**src/rtl/sdp_asym_pkg.sv**
```systemverilog
// Shared definitions for the asymmetric SDP RAM read-side line unpacker.
package sdp_asym_pkg;

  // Narrow words per wide RAM line, and the index width that selects one.
  localparam int unsigned LANES     = 4;
  localparam int unsigned LANE_BITS = 2;

  typedef enum logic [2:0] {
    IDLE,
    ISSUE,
    CAPTURE,
    DRAIN,
    FINISH
  } state_t;

  // Wide line address holding a given narrow address (caller truncates to ABITS-2).
  function automatic logic [31:0] line_addr(input logic [31:0] narrow_addr);
    return narrow_addr >> LANE_BITS;
  endfunction

endpackage

```
**src/rtl/sdp_asym_line_unpacker_lane_serializer.sv**
```systemverilog
// Line buffer plus lane counter: presents one captured wide line as a
// lane-0-first narrow valid/ready stream.
module lane_serializer
  import sdp_asym_pkg::*;
#(
  parameter int unsigned DBITS = 8
) (
  input  logic                   clk,
  input  logic                   rst,
  input  logic                   load,
  input  logic [LANES*DBITS-1:0] rd,
  input  logic                   m_ready,
  output logic                   m_valid,
  output logic [DBITS-1:0]       m_data,
  output logic                   last_lane
);

  logic [LANES*DBITS-1:0] line_buf;
  logic [LANE_BITS-1:0]   lane;
  logic                   valid;

  // Capture a new line on load; step through lanes on each accepted word.
  always_ff @(posedge clk or posedge rst) begin
    if (rst) begin
      line_buf <= '0;
      lane     <= '0;
      valid    <= 1'b0;
    end else if (load) begin
      line_buf <= rd;
      lane     <= '0;
      valid    <= 1'b1;
    end else if (valid && m_ready) begin
      lane <= lane + 1'b1;
      if (last_lane) valid <= 1'b0;
    end
  end

  // Lane select and final-lane flag.
  always_comb begin
    m_data    = line_buf[lane*DBITS +: DBITS];
    last_lane = (lane == LANE_BITS'(LANES - 1));
  end

  assign m_valid = valid;

endmodule

```
**src/rtl/sdp_asym_line_unpacker.sv**
```systemverilog
// Read-side stage for the asymmetric SDP RAM: issues wide line reads,
// captures each line, and streams it out as narrow words in address order.
module sdp_asym_line_unpacker
  import sdp_asym_pkg::*;
#(
  parameter int unsigned ABITS = 10,
  parameter int unsigned DBITS = 8,
  parameter int unsigned LANES = 4
) (
  input  logic                 clk,
  input  logic                 rst,
  input  logic                 start,
  input  logic [ABITS-3:0]     base_ra,
  input  logic [ABITS-2:0]     num_lines,
  output logic                 busy,
  output logic                 done,
  output logic [ABITS-3:0]     ra,
  input  logic [4*DBITS-1:0]   rd,
  output logic [DBITS-1:0]     m_data,
  output logic                 m_valid,
  input  logic                 m_ready,
  output logic                 m_last
);

  if (LANES != sdp_asym_pkg::LANES) begin : g_bad_lanes
    $error("sdp_asym_line_unpacker: LANES must be 4");
  end

  localparam logic [ABITS-2:0] REM_ONE = (ABITS-1)'(1);

  state_t           state, state_nx;
  logic [ABITS-2:0] remaining;
  logic             load;
  logic             last_lane;
  logic             line_end;

  // A line ends when its final lane is accepted downstream.
  assign line_end = m_valid && m_ready && last_lane;

  // State register.
  always_ff @(posedge clk or posedge rst) begin
    if (rst) state <= IDLE;
    else     state <= state_nx;
  end

  // Next-state logic and buffer load strobe.
  always_comb begin
    state_nx = state;
    load     = 1'b0;
    case (state)
      IDLE: begin
        if (start) state_nx = (num_lines != '0) ? ISSUE : FINISH;
      end
      ISSUE:   state_nx = CAPTURE;
      CAPTURE: begin
        load     = 1'b1;
        state_nx = DRAIN;
      end
      DRAIN: begin
        if (line_end) state_nx = (remaining > REM_ONE) ? ISSUE : FINISH;
      end
      FINISH:  state_nx = IDLE;
      default: state_nx = IDLE;
    endcase
  end

  // Line address and remaining-line counter; ra wraps modulo the line count.
  always_ff @(posedge clk or posedge rst) begin
    if (rst) begin
      ra        <= '0;
      remaining <= '0;
    end else if (state == IDLE && start && num_lines != '0) begin
      ra        <= base_ra;
      remaining <= num_lines;
    end else if (state == DRAIN && line_end && remaining > REM_ONE) begin
      ra        <= ra + 1'b1;
      remaining <= remaining - 1'b1;
    end
  end

  // Status decoded straight from the state register.
  always_comb begin
    busy   = (state == ISSUE) || (state == CAPTURE) || (state == DRAIN);
    done   = (state == FINISH);
    m_last = m_valid && last_lane && (remaining == REM_ONE);
  end

  lane_serializer #(
    .DBITS (DBITS)
  ) u_ser (
    .clk       (clk),
    .rst       (rst),
    .load      (load),
    .rd        (rd),
    .m_ready   (m_ready),
    .m_valid   (m_valid),
    .m_data    (m_data),
    .last_lane (last_lane)
  );

endmodule

```
**config.mk**
```make
export PLATFORM = asap7
export DESIGN_NAME = sdp_asym_line_unpacker
export DESIGN_NICKNAME = d
export VERILOG_FILES = /design/src/rtl/sdp_asym_pkg.sv /design/src/rtl/sdp_asym_line_unpacker_lane_serializer.sv /design/src/rtl/sdp_asym_line_unpacker.sv
export SDC_FILE = /design/constraint.sdc
export NUM_CORES = 1
export LEC_CHECK = 0
export BUFFER_PORTS_ARGS = -buffer_cell BUFx2_ASAP7_75t_R
export CORE_MARGIN = 1
export CORE_UTILIZATION = 61
export CORNER = BC
export CTS_BUF_LIST = BUFx2_ASAP7_75t_R
export DETAILED_ROUTE_END_ITERATION = 16
export PLACE_DENSITY = 0.88
export SYNTH_ARGS = -nofsm -noshare
export SYNTH_HDL_FRONTEND = slang
export SYNTH_SLANG_ARGS = --single-unit
```
**constraint.sdc**
```tcl
# times in ps, capacitances in fF
create_clock -name clk -period 450 [get_ports clk]
set_input_delay 45 -clock clk [delete_from_list [all_inputs] [get_ports clk]]
set_output_delay 45 -clock clk [all_outputs]
set_load 10 [all_outputs]
```
**asap7_excerpts/config.mk**
```make
# Some lines of asap7/config.mk
# A value set with ?= is a default, which the design's own settings replace.
export DONT_USE_CELLS          = *x1p*_ASAP7* *xp*_ASAP7*
export DONT_USE_CELLS          += SDF* ICG*
export IO_PLACER_H             ?= M4
export IO_PLACER_V             ?= M5
export MIN_ROUTING_LAYER       ?= M2
export MIN_CLK_ROUTING_LAYER   ?= M4
export MAX_ROUTING_LAYER       ?= M7
```
**asap7_excerpts/tech.lef**
```lef
# Some lines of asap7/lef/asap7_tech_1x_201209.lef
LAYER M1
  TYPE ROUTING ;
  DIRECTION VERTICAL ;
  PITCH 0.036 ;
  WIDTH 0.018 ;
END M1
LAYER M2
  TYPE ROUTING ;
  DIRECTION HORIZONTAL ;
  WIDTH 0.018 ;
  PITCH 0.045 0.036 ;
END M2
LAYER M3
  TYPE ROUTING ;
  DIRECTION VERTICAL ;
  PITCH 0.036 ;
  WIDTH 0.018 ;
END M3
LAYER M4
  TYPE ROUTING ;
  DIRECTION HORIZONTAL ;
  PITCH 0.048 ;
  WIDTH 0.024 ;
END M4
LAYER M5
  TYPE ROUTING ;
  DIRECTION VERTICAL ;
  PITCH 0.048 ;
  WIDTH 0.024 ;
END M5
LAYER M6
  TYPE ROUTING ;
  DIRECTION HORIZONTAL ;
  PITCH 0.064 ;
  WIDTH 0.032 ;
END M6
LAYER M7
  TYPE ROUTING ;
  DIRECTION VERTICAL ;
  PITCH 0.064 ;
  WIDTH 0.032 ;
  TYPE ROUTING ;
  DIRECTION VERTICAL ;
END M7
# Some lines of asap7/lef/asap7sc7p5t_28_R_1x_220121a.lef
SITE asap7sc7p5t
  CLASS CORE ;
  SIZE 0.054 BY 0.270 ;
END asap7sc7p5t
```
**asap7_excerpts/setRC.tcl**
```tcl
# Some lines of asap7/setRC.tcl
# kohm/um and fF/um, for estimates until the routed wires are extracted.
set_layer_rc -layer M2 -resistance 4.62311E-02 -capacitance 1.84542E-01
set_layer_rc -layer M3 -resistance 3.63251E-02 -capacitance 1.53955E-01
set_layer_rc -layer M4 -resistance 2.03083E-02 -capacitance 1.89434E-01
set_layer_rc -layer M5 -resistance 1.93005E-02 -capacitance 1.71593E-01
set_layer_rc -layer M6 -resistance 1.18619E-02 -capacitance 1.76146E-01
set_layer_rc -layer M7 -resistance 1.25311E-02 -capacitance 1.47030E-01
set_wire_rc -signal -resistance 3.23151E-02 -capacitance 1.73323E-01
set_wire_rc -clock -resistance 5.13971E-02 -capacitance 1.44549E-01
```
**asap7_excerpts/cells.lib**
```liberty
/* Excerpt of the cell library that the flow read, with its values unchanged. Cells: for some kinds
   of gate, the type with the most total area after synthesis of run 1. It also covers part of the
   worst setup path after layout of run 1. Some of that path's arcs have their delay table, with
   only the index points near the path's slews and loads. Of an arc's conditions, only those that
   set its delay on the path are kept. Units and nominal conditions, the same in each file, are
   given once. Other cells, attributes and tables are omitted. */
/* asap7/lib/NLDM/asap7sc7p5t_AO_RVT_FF_nldm_211120.lib.gz */
library (asap7sc7p5t_AO_RVT_FF_nldm_211120) {
  delay_model : table_lookup;
  capacitive_load_unit (1,ff);
  leakage_power_unit : "1pW";
  time_unit : "1ps";
  voltage_unit : "1V";
  nom_temperature : 0;
  nom_voltage : 0.77;
  operating_conditions (PVT_0P77V_0C) {
    process : 1;
    temperature : 0;
    voltage : 0.77;
  }
  lu_table_template (delay_template_7x7_x1) {
    variable_1 : input_net_transition;
    variable_2 : total_output_net_capacitance;
  }
  cell (AO21x1_ASAP7_75t_R) {
    area : 0.08748;
    leakage_power () {
      value : 82.0151;
    }
    pin (Y) {
      direction : output;
      function : "(A1 * A2) + (B)";
      max_capacitance : 46.08;
      timing () {
        related_pin : "B";
        timing_sense : positive_unate;
        timing_type : combinational;
        when : "(!A1 * A2)";
        cell_fall (delay_template_7x7_x1) {
          index_1 ("5, 10, 20");
          index_2 ("0.72, 1.44, 2.88");
          values ( \
            "14.9859, 17.1689, 20.9613", \
            "16.1007, 18.2854, 22.0666", \
            "18.1893, 20.3957, 24.1997" \
          );
        }
      }
    }
    pin (A1) {
      direction : input;
      capacitance : 0.620008;
      rise_capacitance : 0.620008;
      fall_capacitance : 0.611597;
    }
    pin (A2) {
      direction : input;
      capacitance : 0.634173;
      rise_capacitance : 0.634173;
      fall_capacitance : 0.634001;
    }
    pin (B) {
      direction : input;
      capacitance : 0.634463;
      rise_capacitance : 0.626818;
      fall_capacitance : 0.634463;
    }
  }
}
/* asap7/lib/NLDM/asap7sc7p5t_INVBUF_RVT_FF_nldm_220122.lib.gz */
library (asap7sc7p5t_INVBUF_RVT_FF_nldm_211120) {
  lu_table_template (delay_template_7x7_x1) {
    variable_1 : input_net_transition;
    variable_2 : total_output_net_capacitance;
  }
  cell (BUFx2_ASAP7_75t_R) {
    area : 0.0729;
    pin (Y) {
      direction : output;
      function : "A";
      max_capacitance : 92.16;
      timing () {
        related_pin : "A";
        timing_sense : positive_unate;
        timing_type : combinational;
        cell_fall (delay_template_7x7_x1) {
          index_1 ("10, 20");
          index_2 ("5.76, 11.52");
          values ( \
            "21.0313, 27.9712", \
            "24.1683, 31.066" \
          );
        }
      }
    }
    pin (A) {
      direction : input;
      capacitance : 0.577042;
      rise_capacitance : 0.577042;
      fall_capacitance : 0.576706;
    }
  }
  cell (INVx1_ASAP7_75t_R) {
    area : 0.04374;
    pin (Y) {
      direction : output;
      function : "!A";
      max_capacitance : 46.08;
      timing () {
        related_pin : "A";
        timing_sense : negative_unate;
        timing_type : combinational;
        cell_fall (delay_template_7x7_x1) {
          index_1 ("20, 40, 80, 160");
          index_2 ("5.76, 11.52, 23.04");
          values ( \
            "21.2492, 34.4354, 61.0358", \
            "27.2499, 40.9069, 67.4718", \
            "35.6269, 53.035, 80.1167", \
            "45.8437, 69.4384, 104.651" \
          );
        }
      }
    }
    pin (A) {
      direction : input;
      capacitance : 0.683716;
      rise_capacitance : 0.683678;
      fall_capacitance : 0.683716;
    }
  }
}
/* asap7/lib/NLDM/asap7sc7p5t_OA_RVT_FF_nldm_211120.lib.gz */
library (asap7sc7p5t_OA_RVT_FF_nldm_211120) {
  lu_table_template (delay_template_7x7_x1) {
    variable_1 : input_net_transition;
    variable_2 : total_output_net_capacitance;
  }
  cell (OA211x2_ASAP7_75t_R) {
    area : 0.11664;
    pin (Y) {
      direction : output;
      function : "(A1 * B * C) + (A2 * B * C)";
      max_capacitance : 92.16;
      timing () {
        related_pin : "C";
        timing_sense : positive_unate;
        timing_type : combinational;
        when : "(A1 * A2 * B)";
        cell_fall (delay_template_7x7_x1) {
          index_1 ("40, 80");
          index_2 ("1.44, 2.88");
          values ( \
            "39.046, 41.9706", \
            "51.105, 54.2167" \
          );
        }
      }
    }
    pin (A1) {
      direction : input;
      capacitance : 0.541166;
      rise_capacitance : 0.536639;
      fall_capacitance : 0.541166;
    }
    pin (A2) {
      direction : input;
      capacitance : 0.570419;
      rise_capacitance : 0.570067;
      fall_capacitance : 0.570419;
    }
    pin (B) {
      direction : input;
      capacitance : 0.437017;
      rise_capacitance : 0.437017;
      fall_capacitance : 0.430291;
    }
    pin (C) {
      direction : input;
      capacitance : 0.447261;
      rise_capacitance : 0.447261;
      fall_capacitance : 0.439142;
    }
  }
  cell (OA21x2_ASAP7_75t_R) {
    area : 0.10206;
    leakage_power () {
      value : 118.393;
    }
    pin (Y) {
      direction : output;
      function : "(A1 * B) + (A2 * B)";
      max_capacitance : 92.16;
    }
    pin (A1) {
      direction : input;
      capacitance : 0.618357;
      rise_capacitance : 0.61012;
      fall_capacitance : 0.618357;
    }
    pin (A2) {
      direction : input;
      capacitance : 0.64849;
      rise_capacitance : 0.64849;
      fall_capacitance : 0.648421;
    }
    pin (B) {
      direction : input;
      capacitance : 0.636321;
      rise_capacitance : 0.636321;
      fall_capacitance : 0.629252;
    }
  }
}
/* asap7/lib/NLDM/asap7sc7p5t_SEQ_RVT_FF_nldm_220123.lib */
library (asap7sc7p5t_SEQ_RVT_FF_nldm_220123) {
  lu_table_template (delay_template_7x7) {
    variable_1 : input_net_transition;
    variable_2 : total_output_net_capacitance;
  }
  cell (DFFASRHQNx1_ASAP7_75t_R) {
    area : 0.37908;
    leakage_power () {
      value : 190.671;
    }
    pin (QN) {
      direction : output;
      function : "IQN";
      max_capacitance : 46.08;
      timing () {
        related_pin : "CLK";
        timing_sense : non_unate;
        timing_type : rising_edge;
        cell_rise (delay_template_7x7) {
          index_1 ("20, 40, 80");
          index_2 ("5.76, 11.52, 23.04");
          values ( \
            "60.2201, 76.7139, 107.432", \
            "64.1477, 80.6348, 111.372", \
            "69.2883, 85.7843, 116.456" \
          );
        }
      }
    }
    pin (CLK) {
      direction : input;
      capacitance : 0.503152;
      rise_capacitance : 0.503152;
      fall_capacitance : 0.502958;
    }
    pin (D) {
      direction : input;
      capacitance : 0.623429;
      rise_capacitance : 0.623429;
      fall_capacitance : 0.620511;
    }
    pin (RESETN) {
      direction : input;
      capacitance : 0.802909;
      rise_capacitance : 0.802909;
      fall_capacitance : 0.800303;
    }
    pin (SETN) {
      direction : input;
      capacitance : 1.16446;
      rise_capacitance : 1.16211;
      fall_capacitance : 1.16446;
    }
    ff (IQN,IQNN) {
      clear : "!SETN";
      clocked_on : "CLK";
      next_state : "!D";
      preset : "!RESETN";
    }
  }
}
```
; Cells and area after synthesis of run 1, for the excerpt's cell types
[synth_cells_by_type]
columns = lib_cell, n, area_um2
row1 = DFFASRHQNx1, 55, 20.849
row2 = AO21x1, 52, 4.549
row3 = OA21x2, 37, 3.776
row4 = INVx1, 47, 2.056
row5 = OA211x2, 10, 1.166
row6 = BUFx2, 15, 1.094
row7 = other types (24), 105, 10.760
row8 = total, 321, 44.250

; Cell delays on the worst setup path of the routed design of run 1
; Loads are pin plus wire capacitance. Wire resistance can move a delay away from a plain table lookup.
[layout_path_start]
path_type = register -> output
launch_clock_arrival_ps = 41.9
[layout_arcs]
columns = lib_cell, pins, edges, input_wire_delay_ps, input_slew_ps, fanout, load_cap_fF, cell_delay_ps
row1 = DFFASRHQNx1, CLK to QN, rise to rise, 0.0, 35.3, 12, 9.38, 73.0
row2 = INVx1, A to Y, rise to fall, 1.1, 67.1, 9, 5.78, 32.6
row3 = OA211x2, C to Y, fall to fall, 0.3, 43.2, 1, 0.75, 38.6
row4 = AO21x1, B to Y, fall to fall, 0.1, 9.7, 1, 1.32, 17.8
row5 = BUFx2, A to Y, fall to fall, 0.3, 11.3, 1, 10.19, 26.1
[layout_capture]
arrival_time_ps = 232.8
required_ps = 405.0
path_slack_ps = 172.2

==> run metrics, run 1 <==
status complete, no violations; post-synth cell types 30; post-synth top area share 0.471; final WL 861 um; Initial Util 0.624; placer congestion estimate approximately 0.57; most frequent cell after synthesis DFFASRHQNx1; crit-path max cell delay between 70 and 80 ps; # H-tree levels 2; clock sink total 55; Clock Latency Late Sink roughly 44 ps; Tmin final around 280 ps; f_max 3.60 GHz; vias 3409; WP data required 405 ps; max-cap check violation count 0; #FFs+latches synth 55; Setup TNS Final 0 ps; HP Class in -> reg; Avg Inst Size Synth 0.138 um^2; fin area 53.0 um^2; top post-synthesis cells by area DFFASRHQNx1, AO21x1, OA21x2, NAND2x1, INVx1; clock skew 5.26 ps; GRT Util Overall 0.0988; largest net degree at the start of global routing 56; mapped cell area between 40 and 50 um^2; Overflow after GRT 0; vias in the first global route just over 3000; sequential fraction of the synthesis area 0.471; num rows 31; first-pass GRT wire length between 1000 and 1500 um; Peak supply drop approximately 6100 uV; CTS Buf Count 5; critical path endpoint category primary output; DR WL M3 roughly 400 um; delay-heaviest family, CP flip-flops; I/O pin total 73; grt M3 use 0.186; die height about 11 um; Die Area around 110 um^2; async set-reset flop share out of synthesis 1.00; Synth area leader DFFASRHQNx1; wl on M2 303 um; synth warn 1; Die X about 11 um; Vias/cell 6.80; Core ar. ~70 um^2; Arr. time, crit path around 230 ps; Layout Nets 492; RSZ-0062 raised after global routing false; GRT busiest layer M2; layout cell share with drive strength beyond 1 0.337; Synth top cells by count DFFASRHQNx1, AO21x1, INVx1; endpoints failing setup 0; Worst-Margin Slew approximately 150 ps; Slew HR 0.536; Leak Pwr approximately 25 nW; CTS tree built; Setup crit start kind register; Buf/Inv on CP 2; Slowest cell on crit path DFFASRHQNx1; Synth Instances between 300 and 400; final hold viol count 0; Final Max Tran Viols 0; M4 Use GR 0.0268; cts repair resizes 0; M2 Track Usage GR 0.238; crit-path cells INVx1 -> OA211x2 -> AO21x1 -> BUFx2; Longest Clk Path Bufs 2; Area Overhead vs Synth 19.7%; fill count roughly 400; Final ANT Viol Nets 0; Tot Pwr around 0.0012 W; CP Class reg -> out; pwr/cell area about 22000 nW/um^2; ant diodes 0; Primary FF master, synth DFFASRHQNx1; placed standard-cell area roughly 52 um^2; Tcrit/Tclk final 0.617; Hold Buf Count CTS 0; clock root cell BUFx2; initial drt markers 139; Post-CTS Setup Inserts 0; port bufs between 70 and 80; CP Max Fanout 12; CTS clk-pin slew, worst paths between 30 and 40 ps; # DRC 0; drt wl/cell approximately 1.7 um; HPWL after DPL 648 um; routed length on M4 about 110 um; drt pass-1 iters 4
layer usage:
| metal | vias up | share of wire |
|---|---|---|
| M1 | 1272 | - |
| M2 | 1779 | 0.35 |
| M3 | 293 | 0.47 |
| M4 | 65 | 0.13 |
| M5 | 0 | 0.056 |
| M6 | 0 | 0 |
| M7 | - | 0 |
sequential cells by signal (all words and copies together) (netlist names):
signal and flops:
remaining 9, ra 8, u_ser.line_buf 32, state 3, u_ser.lane 2, u_ser.m_valid 1
area by class of cell:
cell class              instances  area, um^2  share of cell area
clock inverters                 2       0.160             0.00303
repair buffers                 75        5.51               0.104
well taps                      62        1.81              0.0341
flip-flops and latches         55        20.8               0.394
multi-input cells             200        19.8               0.374
inverters                      47        2.06              0.0388
clock buffers                   5       0.365             0.00688
tie cells                      55        2.41              0.0454
metrics by stage:
| step | setup WS [ps] | hold WS (ps) | util | instances |
|---|---|---|---|---|
| after floorplan | 249 | 38.1 | - | 375 |
| after global placement | 189 | 39.3 | 0.739 | 494 |
| after detailed placement | 185 | 39.7 | 0.739 | 494 |
| after CTS | 175 | 7.39 | 0.747 | 501 |
| after global routing | 165 | 7.07 | 0.747 | 501 |
| final | 172 | 8.23 | 0.747 | 501 |
layout by cell type (no fill, tap or decap), types with 2 or more instances in the layout:
cell,synthesis,final
TIEHIx1,1,55
OR4x1,3,3
NOR2x1,9,9
AO21x1,52,52
OR3x1,6,6
AO221x1,2,2
AOI21x1,7,7
NOR3x1,2,2
AND2x2,9,9
INVx1,47,47
AND4x1,3,3
AND3x1,3,3
BUFx2,15,77
OR2x2,4,4
OA211x2,10,10
NAND2x1,32,32
AO32x1,8,8
DFFASRHQNx1,55,55
OA21x2,37,37
OAI22x1,5,5
BUFx3,1,3
tightest hold or removal path: stages:
cell	delay (ps)
BUFx2	11
INVx1	6
OAI22x1	6
where the power goes:
part | switching, W | internal [W] | total [W]
clock network | 0.0000589 | 0.0000183 | 0.0000772
logic | 0.000379 | 0.000307 | 0.000686
registers | 0.0000840 | 0.000320 | 0.000404
total | 0.000522 | 0.000645 | 0.00117
kinds of logic after synthesis:
kind of cell           synth area share
other                          0.000988
buffers and inverters            0.0797
flip-flops                        0.471
XOR/XNOR                        0.00725
AO/OA/AOI/OAI                     0.290
AND/OR/NAND/NOR                   0.151
path summary, 6_finish.rpt:
kind	from	end	slack (ps)	cells after the start
worst min register to register	ra[7]$_DFFE_PP0P_	ra[7]$_DFFE_PP0P_	42	1
min in group asynchronous	rst	u_ser.line_buf[13]$_DFFE_PP0P_	24	3
max in group asynchronous	rst	remaining[4]$_DFFE_PP0P_	383	3
worst min-delay path	base_ra[0]	ra[0]$_DFFE_PP0P_	8	3
worst max-delay path	u_ser.lane[0]$_DFFE_PP0P_	m_data[4]	172	4
worst max register to register	state[0]$_DFFE_PP0P_	u_ser.line_buf[19]$_DFFE_PP0P_	174	3
No activity file was read; power rests on OpenSTA's default activity.
==> run 2, diff against run 1 <==
- CORE_UTILIZATION: 61 -> 57
- PLACE_DENSITY: 0.88 -> 0.84
- clock period: 450 -> 270 ps (I/O delays scaled with it)
==> run metrics, run 2 (synthesis results as in run 1) <==
first-pass GRT wire length 1490 um (+4.3%); drt pass-1 iters 4 (unchanged); area occupied by multi-input gates 19.8 um^2 (unchanged); Slew HR 0.571 (+0.0348); Int Pwr 0.00110 W (+70%); HP Class in -> reg; final WL 919 um (+6.7%); Post-CTS Setup Inserts 0 (unchanged); Clock power frac 0.068 (+0.002); RSZ-0062 raised after global routing false; vias 3613 (+6.0%); Die Area 117 um^2 (+5.6%); Area Overhead vs Synth 27.7%; Tcrit/Tclk final 0.929; CP Max Fanout 35 (+23); CTS clk-pin slew, worst paths 39 ps (+2 ps); vias in the first global route 3306 (+6.3%); clock sink total 55 (unchanged); setup ws final 19.2 ps (-153 ps); Min Hold Slack 1.94 ps (-6.29 ps); Tmin final around 250 ps; f_max around 4.0 GHz; clock skew 6.12 ps (+0.862 ps); endpoints failing setup 0 (unchanged); Switching Power 0.000885 W (+70%); WP data required 243 ps (-162 ps); critical path endpoint category primary output; Largest register FFs 32 (unchanged); largest net degree at the start of global routing 56 (unchanged); Arr. time, crit path 224 ps (-9 ps); # DRC 0 (unchanged); Core ar. 75.6 um^2 (+6.5%); cts repair resizes 0 (unchanged); Setup TNS Final 0 ps (unchanged); switching part of the total 0.447 (-0.000480); I/O pin total 73 (unchanged); fin util 0.748 (+0.00102); RR Startpoint remaining[2]$_DFFE_PP0P_; port bufs 72 (unchanged); Overflow after GRT 0 (unchanged); initial drt markers 172 (+24%); fin area 56.5 um^2 (+6.7%); Initial Util 0.585 (-0.0381); placer congestion estimate 0.566 (about the same); CTS Buf Count 5 (unchanged); Final Max Tran Viols 0 (unchanged); Setup crit start kind register; worst hold start base_ra[4]; pre-CTS setup slack 54.3 ps (-131 ps); Layout Nets 538 (+9.3%); Flop pwr share 0.329 (-0.017); commonest non-fill, non-tap cell in the layout BUFx2; Worst-Margin Slew 137 ps (-11.1 ps); Logic pwr share 0.603 (+0.015); GRT Util Overall 0.0999 (+0.00113); drt wl/cell 1.67 um (-2.8%); status complete, no violations; Final ANT Viol Nets 0 (unchanged); worst setup path startpoint u_ser.lane[1]$_DFFE_PP0P_; num rows 32 (+3.2%); # H-tree levels 2 (unchanged); crit-path cells BUFx3 -> NAND2x1 -> OA211x2 -> AO21x1 -> BUFx2; max-cap check violation count 0 (unchanged); fill count 395 (+1.5%); largest registers u_ser.line_buf: 32 flops, remaining: 9 flops, ra: 8 flops; ant diodes 0 (unchanged); crit-path max cell delay 48 ps (-25 ps); Longest Clk Path Bufs 2 (unchanged); die height 10.8 um (+2.8%); Vias/cell 6.57 (-3.5%); pwr/cell area 35000 nW/um^2 (+59%); FF/Latch Area 20.8 um^2 (unchanged); CTS tree built; CP Class reg -> out; layout cell share with drive strength beyond 1 0.401 (+0.0641); Die X 10.8 um (+2.8%); clock root cell BUFx2; Leak Pwr 27.2 nW (+8.9%); most frequent cells in the layout BUFx2, DFFASRHQNx1, TIEHIx1; Peak supply drop 10200 uV (+68%); placed standard-cell area 52.8 um^2 (+0.61%); final hold viol count 0 (unchanged); Clock Latency Late Sink 45 ps (about the same); Slowest cell on crit path DFFASRHQNx1; Hold Buf Count CTS 42 (+42); Most flops, register u_ser.line_buf; HPWL after DPL 650 um (+0.43%)
run 2: changes by cell type in the layout (fill, tap and decap cells not counted), sizes merged:
cell	previous run	this run
BUF	80	126
INV	49	50
run 2: layer usage:
metal	wire [um]	share of wire	track usage	vias up
M1	-	-	-	1365
M2	302	0.33	0.230	1861
M3	442	0.48	0.197	340
M4	132	0.14	0.0328	47
M5	42	0.046	0.0296	0
M6	0	0	0	0
M7	0	0	0	-
run 2: worst paths after layout:
kind                                                       end  slack (ps)  depth (start not counted)
worst max-delay path                                 m_data[6]          19                          5
worst min-delay path                         ra[4]$_DFFE_PP0P_           2                          3
worst max register to register        remaining[8]$_DFFE_PP0P_          48                          5
worst min register to register               ra[7]$_DFFE_PP0P_          41                          1
max in group asynchronous             remaining[4]$_DFFE_PP0P_         221                          3
min in group asynchronous       u_ser.line_buf[13]$_DFFE_PP0P_           7                          3
run 2: through the flow:
step,power [W],instances
2_1_floorplan,0.00168,375
3_3_place_gp,0.00182,499
3_5_place_dp,0.00183,499
4_1_cts,0.00197,549
5_1_grt,0.00204,550
6_report,0.00198,550
run 2: power by group through the flow:
stage	combinational, W	sequential, W	clock (W)
3_5_place_dp	0.00117	0.000662	0
3_3_place_gp	0.00116	0.000658	0
2_1_floorplan	0.00104	0.000643	0
4_1_cts	0.00119	0.000652	0.000136
6_report	0.00119	0.000652	0.000134
5_1_grt	0.00123	0.000661	0.000143
run 2: cell type report:
type | count | share of cell area
flip-flops and latches | 55 | 0.369
clock buffers | 5 | 0.00645
clock inverters | 3 | 0.00413
multi-input cells | 200 | 0.351
well taps | 64 | 0.0330
inverters | 47 | 0.0364
tie cells | 55 | 0.0426
repair buffers | 121 | 0.158
run 2: worst max-delay path, delay by kind of cell (launching register included):
family          cells  cell delay (ps)
simple gates        1               12
compound gates      2               45
buf+inv             2               61
flops               1               48
==> run 3, diff against run 2 <==
- PLACE_DENSITY: 0.84 -> 0.87
==> run metrics, run 3 (synthesis results as in run 1) <==
Most flops, register u_ser.line_buf; Peak supply drop 8810 uV (-14%); reg-to-reg endpoint u_ser.line_buf[13]$_DFFE_PP0P_; port bufs 72 (unchanged); CTS tree built; fill count 399 (+1.0%); FF/Latch Area 20.8 um^2 (unchanged); worst hold start base_ra[0]; Initial Util 0.585 (unchanged); Area Overhead vs Synth 27.0%; r2r setup slk 42 ps (-6 ps); Die Area 117 um^2 (unchanged); CTS clk-pin slew, worst paths 34 ps (-4 ps); worst setup path startpoint u_ser.lane[1]$_DFFE_PP0P_; Worst-Margin Slew 126 ps (-10.9 ps); Buf/Inv on CP 2 (unchanged); Leak Pwr 26.9 nW (-1.0%); largest net degree at the start of global routing 56 (unchanged); delay-heaviest family, CP buffers and inverters; # DRC 0 (unchanged); switching part of the total 0.444 (-0.00230); Crit path depth 5 (unchanged); WP data required 243 ps (about the same); crit-path max cell delay 46 ps (about the same); f_max 4.09 GHz (+2.5%); vias 3598 (-0.42%); drt wl/cell 1.64 um (-2.1%); endpoints failing setup 0 (unchanged); ant diodes 0 (unchanged); wl on M2 310 um (+2.6%); Layout Nets 536 (-0.37%); cts repair resizes 0 (unchanged); drt pass-1 iters 4 (unchanged); DR WL M3 421 um (-4.8%); first-pass GRT wire length 1410 um (-5.4%); Flop pwr share 0.334 (+0.005); Largest register FFs 32 (unchanged); Clock power frac 0.061 (-0.007); CP Max Fanout 35 (unchanged); Die X 10.8 um (unchanged); area occupied by multi-input gates 19.8 um^2 (unchanged); most frequent cells in the layout BUFx2, DFFASRHQNx1, TIEHIx1; RR Startpoint state[1]$_DFFE_PP0P_; final WL 893 um (-2.8%); final hold viol count 0 (unchanged); Longest Clk Path Bufs 2 (unchanged); die height 10.8 um (unchanged); clock root cell BUFx2; HPWL after DPL 634 um (-2.6%); Slowest cell on crit path DFFASRHQNx1; layout cell share with drive strength beyond 1 0.396 (-0.00497); I/O pin total 73 (unchanged); Worst R2R Path Depth 6 (+1); Post-CTS Setup Inserts 0 (unchanged); Slew HR 0.605 (+0.0341); Int Pwr 0.00109 W (-0.72%); Vias/cell 6.59 (+0.31%); Tcrit/Tclk final 0.907 (-0.0223); Logic pwr share 0.605 (+0.002); max-cap check violation count 0 (unchanged); placer congestion estimate 0.569 (+0.39%); Critical Path Sink m_data[5]; Switching Power 0.000870 W (-1.6%); Tot Pwr 0.00196 W (-1.1%); HP Class in -> reg; non-filler cells in the finished layout 546 (-0.73%); initial drt markers 152 (-12%); Final Max Tran Viols 0 (unchanged); Arr. time, crit path 218 ps (-6 ps); vias in the first global route 3212 (-2.8%); crit-path cells BUFx3 -> NAND2x1 -> OA211x2 -> AO21x1 -> BUFx2; Tmin final 245 ps (-6.03 ps); RSZ-0062 raised after global routing false; Clock Latency Late Sink 42 ps (-3 ps); Overflow after GRT 0 (unchanged); clock skew 3.97 ps (-2.15 ps); GRT Util Overall 0.0946 (-0.00529); status complete, no violations; pwr/cell area 34800 nW/um^2 (-0.59%); Core ar. 75.6 um^2 (unchanged); CP Class reg -> out; clock sink total 55 (unchanged); Setup TNS Final 0 ps (unchanged); CTS Buf Count 5 (unchanged); critical path endpoint category primary output; largest registers u_ser.line_buf: 32 flops, remaining: 9 flops, ra: 8 flops; commonest non-fill, non-tap cell in the layout BUFx2; routed length on M4 122 um (-7.6%); # H-tree levels 2 (unchanged); Setup crit start kind register; num rows 32 (unchanged); Cell Count Post-Placement 498 (-0.20%); Final ANT Viol Nets 0 (unchanged)
## run 3: cell types whose count changed in the layout (fill, tap and decap cells not counted), sizes merged
cell and delta:
BUF -2, INV -2
## run 3: worst min path at each step
stage	to	slack (ps)	cells past startpoint
2_1_floorplan	ra[0]$_DFFE_PP0P_	27	2
3_3_place_gp	ra[7]$_DFFE_PP0P_	39	1
3_5_place_dp	ra[7]$_DFFE_PP0P_	40	1
4_1_cts	state[0]$_DFFE_PP0P_	0.2	2
5_1_grt	ra[4]$_DFFE_PP0P_	2	3
6_report	ra[0]$_DFFE_PP0P_	4	4
## run 3: power groups by stage
stage	registers (W)	clock network [W]	logic, W
after floorplan	0.000643	0	0.00104
after global placement	0.000660	0	0.00115
after detailed placement	0.000662	0	0.00117
after CTS	0.000652	0.000121	0.00118
after global routing	0.000661	0.000128	0.00122
final	0.000654	0.000120	0.00118
## run 3: area by class of cell
| type | count | area share |
|---|---|---|
| clock buffer | 5 | 0.00649 |
| clock inverter | 1 | 0.00156 |
| inverter | 47 | 0.0366 |
| multi-input combinational | 200 | 0.353 |
| sequential | 55 | 0.371 |
| tap | 64 | 0.0332 |
| tie | 55 | 0.0428 |
| timing repair buffer | 119 | 0.156 |
## run 3: stage by stage
stage / area, um^2 / util / hold WS, ps / setup WS [ps]
after floorplan: 46.6 / - / 27.1 / 71.7
after global placement: 52.7 / 0.697 / 39.3 / 55.9
after detailed placement: 52.7 / 0.697 / 39.9 / 51.0
after CTS: 56.1 / 0.743 / 0.153 / 29.4
after global routing: 56.2 / 0.744 / 1.67 / 21.3
final: 56.2 / 0.744 / 3.65 / 25.2
## run 3: metal layers
metal	global-route usage	up-vias	share of wire
M1	-	1359	-
M2	0.224	1895	0.35
M3	0.179	296	0.47
M4	0.0342	48	0.14
M5	0.0289	0	0.043
M6	0	0	0
M7	0	-	0
## run 3: repair_timing
item,CTS,global route
endpoints found under the hold margin,41,1
hold buffers,41,1
setup endpoints to repair,0,0
## run 3: worst reg2reg max path, stage by stage, from the launching register on
cell	delay, ps
DFFASRHQNx1	55
INVx1	15
AND2x2	37
NAND2x1	16
BUFx3	46
NAND2x1	30
OA21x2	18
